--- src/rtl/riscv_pkg.sv ---
// Shared RISC-V core definitions: widths, ALU op codes and the ID/EX payload record.
package riscv_pkg;

  localparam int XLEN = 32;
  localparam int RAW  = 5;
  localparam logic [31:0] NOP_INSTR = 32'h00000013;

  typedef enum logic [3:0] {
    ALU_ADD    = 4'd0,
    ALU_SUB    = 4'd1,
    ALU_SLL    = 4'd2,
    ALU_SLT    = 4'd3,
    ALU_SLTU   = 4'd4,
    ALU_XOR    = 4'd5,
    ALU_SRL    = 4'd6,
    ALU_SRA    = 4'd7,
    ALU_OR     = 4'd8,
    ALU_AND    = 4'd9,
    ALU_LUI    = 4'd10,
    ALU_PASS_B = 4'd11
  } alu_op_e;

  typedef struct packed {
    logic [XLEN-1:0] pc;
    logic [XLEN-1:0] instr;
    logic [XLEN-1:0] imm;
    logic [XLEN-1:0] op_a;
    logic [XLEN-1:0] op_b;
    logic [XLEN-1:0] store_data;
    logic [RAW-1:0]  rd_addr;
    logic            rd_en;
    logic            mem_rd;
    logic            mem_wr;
    alu_op_e         alu_op;
  } idex_payload_t;

  // Empty slot holds a canonical NOP so EX never sees an undefined encoding.
  function automatic idex_payload_t idex_reset_payload();
    idex_payload_t p;
    p       = '0;
    p.instr = NOP_INSTR;
    return p;
  endfunction

endpackage

--- src/rtl/idex_hazard.sv ---
// Load-use comparator: flags a consumer in decode that reads the rd of a load held in ID/EX.
module idex_hazard #(
  parameter int RAW = riscv_pkg::RAW
) (
  input  logic           ex_valid,
  input  logic           ex_mem_rd,
  input  logic           ex_rd_en,
  input  logic [RAW-1:0] ex_rd_addr,
  input  logic           id_valid,
  input  logic           id_rs1_en,
  input  logic           id_rs2_en,
  input  logic [RAW-1:0] id_rs1_addr,
  input  logic [RAW-1:0] id_rs2_addr,
  output logic           hazard_stall
);

  logic rs1_hit;
  logic rs2_hit;

  always_comb begin
    rs1_hit      = id_rs1_en && (id_rs1_addr == ex_rd_addr);
    rs2_hit      = id_rs2_en && (id_rs2_addr == ex_rd_addr);
    hazard_stall = ex_valid && ex_mem_rd && ex_rd_en && id_valid && (rs1_hit || rs2_hit);
  end

endmodule

--- src/rtl/idex_stage.sv ---
// Decode-to-execute pipeline register with valid/ready handshake, flush and stall.
// Define IDEX_LOADUSE_EN to insert load-use bubbles here via idex_hazard.
module idex_stage
  import riscv_pkg::*;
#(
  parameter int XLEN = riscv_pkg::XLEN,
  parameter int RAW  = riscv_pkg::RAW
) (
  input  logic            clk,
  input  logic            rst,
  input  logic            id_valid,
  output logic            id_ready,
  input  logic [XLEN-1:0] id_pc,
  input  logic [XLEN-1:0] id_instr,
  input  logic [XLEN-1:0] id_imm,
  input  logic [RAW-1:0]  id_rs1_addr,
  input  logic [RAW-1:0]  id_rs2_addr,
  input  logic [RAW-1:0]  id_rd_addr,
  input  logic            id_rs1_en,
  input  logic            id_rs2_en,
  input  logic            id_rd_en,
  input  logic [3:0]      id_alu_op,
  input  logic            id_src_b_imm,
  input  logic            id_mem_rd,
  input  logic            id_mem_wr,
  input  logic [XLEN-1:0] idexreg_r_data1,
  input  logic [XLEN-1:0] idexreg_r_data2,
  input  logic            flush,
  input  logic            ex_ready,
  output logic            ex_valid,
  output logic [XLEN-1:0] ex_pc,
  output logic [XLEN-1:0] ex_instr,
  output logic [XLEN-1:0] ex_imm,
  output logic [XLEN-1:0] ex_op_a,
  output logic [XLEN-1:0] ex_op_b,
  output logic [XLEN-1:0] ex_store_data,
  output logic [RAW-1:0]  ex_rd_addr,
  output logic            ex_rd_en,
  output logic            ex_mem_rd,
  output logic            ex_mem_wr,
  output logic [3:0]      ex_alu_op,
  output logic            hazard_stall
);

  idex_payload_t pay_p0;
  idex_payload_t pay_p1;
  logic          vld_p1;
  logic          accept;
  logic          drain;

  // Decode side (p0): assemble the payload, operand B muxed here so EX gets it registered.
  always_comb begin
    pay_p0            = '0;
    pay_p0.pc         = id_pc;
    pay_p0.instr      = id_instr;
    pay_p0.imm        = id_imm;
    pay_p0.op_a       = idexreg_r_data1;
    pay_p0.op_b       = id_src_b_imm ? id_imm : idexreg_r_data2;
    pay_p0.store_data = idexreg_r_data2;
    pay_p0.rd_addr    = id_rd_addr;
    pay_p0.rd_en      = id_rd_en && (id_rd_addr != '0);
    pay_p0.mem_rd     = id_mem_rd;
    pay_p0.mem_wr     = id_mem_wr;
    pay_p0.alu_op     = alu_op_e'(id_alu_op);
  end

`ifdef IDEX_LOADUSE_EN
  idex_hazard #(.RAW(RAW)) u_hazard (
    .ex_valid     (vld_p1),
    .ex_mem_rd    (pay_p1.mem_rd),
    .ex_rd_en     (pay_p1.rd_en),
    .ex_rd_addr   (pay_p1.rd_addr),
    .id_valid     (id_valid),
    .id_rs1_en    (id_rs1_en),
    .id_rs2_en    (id_rs2_en),
    .id_rs1_addr  (id_rs1_addr),
    .id_rs2_addr  (id_rs2_addr),
    .hazard_stall (hazard_stall)
  );
`else
  // Source-register fields only feed the load-use check; here they are terminated.
  assign hazard_stall = 1'b0 & (id_rs1_en | id_rs2_en | (|id_rs1_addr) | (|id_rs2_addr));
`endif

  assign id_ready = (!vld_p1 || ex_ready) && !hazard_stall;
  assign accept   = id_valid && id_ready;
  assign drain    = vld_p1 && ex_ready;

  // Execute side (p1): flush beats accept; a stalled load drains into a bubble.
  always_ff @(posedge clk) begin
    if (rst) begin
      vld_p1 <= 1'b0;
      pay_p1 <= idex_reset_payload();
    end else if (flush) begin
      vld_p1 <= 1'b0;
    end else if (accept) begin
      vld_p1 <= 1'b1;
      pay_p1 <= pay_p0;
    end else if (drain) begin
      vld_p1 <= 1'b0;
    end
  end

  assign ex_valid      = vld_p1;
  assign ex_pc         = pay_p1.pc;
  assign ex_instr      = pay_p1.instr;
  assign ex_imm        = pay_p1.imm;
  assign ex_op_a       = pay_p1.op_a;
  assign ex_op_b       = pay_p1.op_b;
  assign ex_store_data = pay_p1.store_data;
  assign ex_rd_addr    = pay_p1.rd_addr;
  assign ex_rd_en      = pay_p1.rd_en;
  assign ex_mem_rd     = pay_p1.mem_rd;
  assign ex_mem_wr     = pay_p1.mem_wr;
  assign ex_alu_op     = pay_p1.alu_op;

endmodule

--- config.mk ---
export PLATFORM = ihp-sg13g2
export DESIGN_NAME = idex_stage
export DESIGN_NICKNAME = d
export VERILOG_FILES = /design/src/rtl/riscv_pkg.sv /design/src/rtl/idex_hazard.sv /design/src/rtl/idex_stage.sv
export SDC_FILE = /design/constraint.sdc
export NUM_CORES = 1
export LEC_CHECK = 0
export ABC_AREA = 1
export BUFFER_PORTS_ARGS = -buffer_cell sg13g2_buf_1
export CORE_UTILIZATION = 30
export DETAILED_ROUTE_END_ITERATION = 10
export PLACE_DENSITY = 0.61
export SLEW_MARGIN = 10
export SYNTH_ARGS = -nofsm -noshare
export SYNTH_HDL_FRONTEND = slang
export SYNTH_SLANG_ARGS = --single-unit
export TNS_END_PERCENT = 10
--- constraint.sdc ---
create_clock -name clk -period 1.15 [get_ports clk]
set_clock_uncertainty 0.1 [all_clocks]
set_input_delay 0.23 -clock clk [delete_from_list [all_inputs] [get_ports clk]]
set_output_delay 0.23 -clock clk [all_outputs]
set_load 0.1 [all_outputs]
==> metrics <==
first-pass GRT wire length 68000 um; Initial Util 30.4%; Residual DRC 0; die span in y 287 um; Netlist Area Pre-Place 19100 um2; Clk Latency, worst-skew pair 0.30 ns; core area 62700 um2; pre-CTS setup slack -0.150 ns; Rel. slew slack 90.1%; status finished, final reports clean; Setup crit end kind flop; P per Cell Area 752 nW/um2; Worst Hold Class in2reg; worst-margin pin slew 0.248 ns; area delta synth->final 38.5%; CP Cell Sequence nand2_2, nand2_2, buf_8, buf_8, buf_4, buf_1, nor2_1, nor3_1; CTS Sinks 205; post-DR vias/cell 4.87; final antenna-violating net count 0; CP Data Required Time 1.22 ns; Avg WL per Cell 26.7 um; cell family with most CP delay buffers and inverters; share of cells above drive strength 1 37.5%; largest net degree at the start of global routing 9; Max clock buf depth 3; period utilization 95.7%; Pwr Total 19.9 mW; r2r setup slk 0.05 ns; total of max-cap violations 0; synth warn 1; crit start category flop; WP data arrival 1.17 ns; synth top area cells dfrbpq_1, nor3_2, nor2_1; final count of hold timing violations 0; DRT iter0 DRCs 327; drt total wl 46600 um; CTS H-tree lvls 2; CTS tree done; via count 8482; critical path class reg2reg; TNS Setup 0 ns; die area 82400 um2; area leader, netlist dfrbpq_1; # diodes 0; CTS buffer count 31; Initial DRT Pass Iterations 4; row count 66; Die Wd 287 um; Final Net Count 1932; Total GRT Usage 7.15%; Worst VDD drop 0.00711 V; Seq/Total Area, Yosys 52.7%; Critical Path Fanout Max 8; Ports 397; CP bufs+invs 4; worst stage delay on the critical path 0.19 ns; Slew Limit Fails 0; half-perimeter wire length after placement 38400 um; vias in the first global route 9226; post-synth top area share 52.7%; Yosys reg bits 205; count of cell types in the netlist 23; post-CTS setup buffers 0; Final setup viols 0; RSZ-0062 raised after global routing yes; port bufs 383; Remaining Overflow, GRT 0; Placer Congestion 0.591; Syn Area/Cell 19.0 um2; Tap Count 0; max-fanout violation count 0; Worst-path clk slew 0.03 ns; Root Driver buf_8; fmax 909 MHz; fin worst setup slack 0.0498 ns; initial antenna violation count 0; post-layout min period 1.10 ns; CP max-delay cell dfrbpq_2; Post-Syn Instances 1005; Leak 2460 nW
-- worst paths after layout --
path         cells past startpoint                 from                 to
min                              3  idexreg_r_data1[31]        ex_op_a[31]
max                              8             ex_valid  ex_store_data[15]
max reg2reg                      8             ex_valid  ex_store_data[15]
min reg2reg                      2    ex_store_data[12]  ex_store_data[12]
-- metrics by stage --
step                cell area [um2]  utilization (%)  hold slack, ns  cells
finish                        26400             42.0          0.0279   1743
global route                  26400             42.0        0.000527   1743
CTS                           26200             41.8        0.000144   1736
detailed placement            24100             38.4           0.196   1659
global placement              24100             38.4           0.195   1658
floorplan                     20500                -           0.235   1209
-- registers in the layout (all words and copies together) (netlist names) --
| register | cells |
|---|---|
| ex_rd_en | 1 |
| ex_pc | 32 |
| ex_store_data | 32 |
| ex_rd_addr | 5 |
| ex_imm | 32 |
| ex_mem_wr | 1 |
| ex_op_b | 32 |
| ex_instr | 32 |
| ex_op_a | 32 |
| ex_mem_rd | 1 |
| ex_valid | 1 |
| ex_alu_op | 4 |
-- cells in the mapped netlist (all sizes together) --
cell type,count
o21ai,32
nand2,106
a21oi,34
nor3,168
tiehi,1
dfrbpq,205
nor2,339
tielo,1
buf,76
nand3,4
inv,37
nand2b,2
-- cells in the final DEF (no fill, tap or decap), types with 32 or more instances in the layout --
master,n
tiehi,205
buf_16,33
dlygate4sd3_1,50
dfrbpq_1,204
buf_1,222
nor2_2,120
nor3_1,43
o21ai_1,32
nor3_2,125
nand2_1,72
buf_2,229
a21oi_2,32
nand2_2,34
buf_8,50
inv_1,34
nor2_1,219
-- metal layers --
| layer | routed length, um | GRT usage (%) | up-vias |
|---|---|---|---|
| Metal5 | 8 | 0 | - |
| Metal3 | 21500 | 11.9 | 53 |
| Metal2 | 24700 | 17.0 | 3771 |
| Metal4 | 367 | 0.0885 | 2 |
| Metal1 | - | - | 4656 |
-- tightest hold or removal path: stages --
cell and delay [ns]:
buf_1 0.05, nor2_1 0.06, nor3_1 0.05
-- cell type report --
type                       instances  area (um2)
clock buffer                      34        1410
fill                            3802       36400
inverter                          37         238
multi-input combinational        685        7050
sequential                       205       10000
tie                              206        1500
timing repair buffer             576        6150
-- logic make-up after synthesis --
group	share of synthesized area (%)
AO/OA/AOI/OAI	4.06
buffers and inverters	10.3
flip-flops	52.7
other	0.0762
AND/OR/NAND/NOR	32.8
-- what timing repair did --
| item | in CTS | in global routing |
|---|---|---|
| setup endpoints to repair | 6 | 66 |
| hold buffers | 43 | 7 |
| hold endpoints to repair | 42 | 7 |
| gates resized for setup | 1 | 15 |
-- where the power goes --
group / total [mW] / internal [mW] / switching, mW
combinational: 3.43 / 0.981 / 2.45
clock: 6.06 / 3.90 / 2.16
sequential: 10.4 / 10.2 / 0.183
No activity file was read; power rests on OpenSTA's default activity.
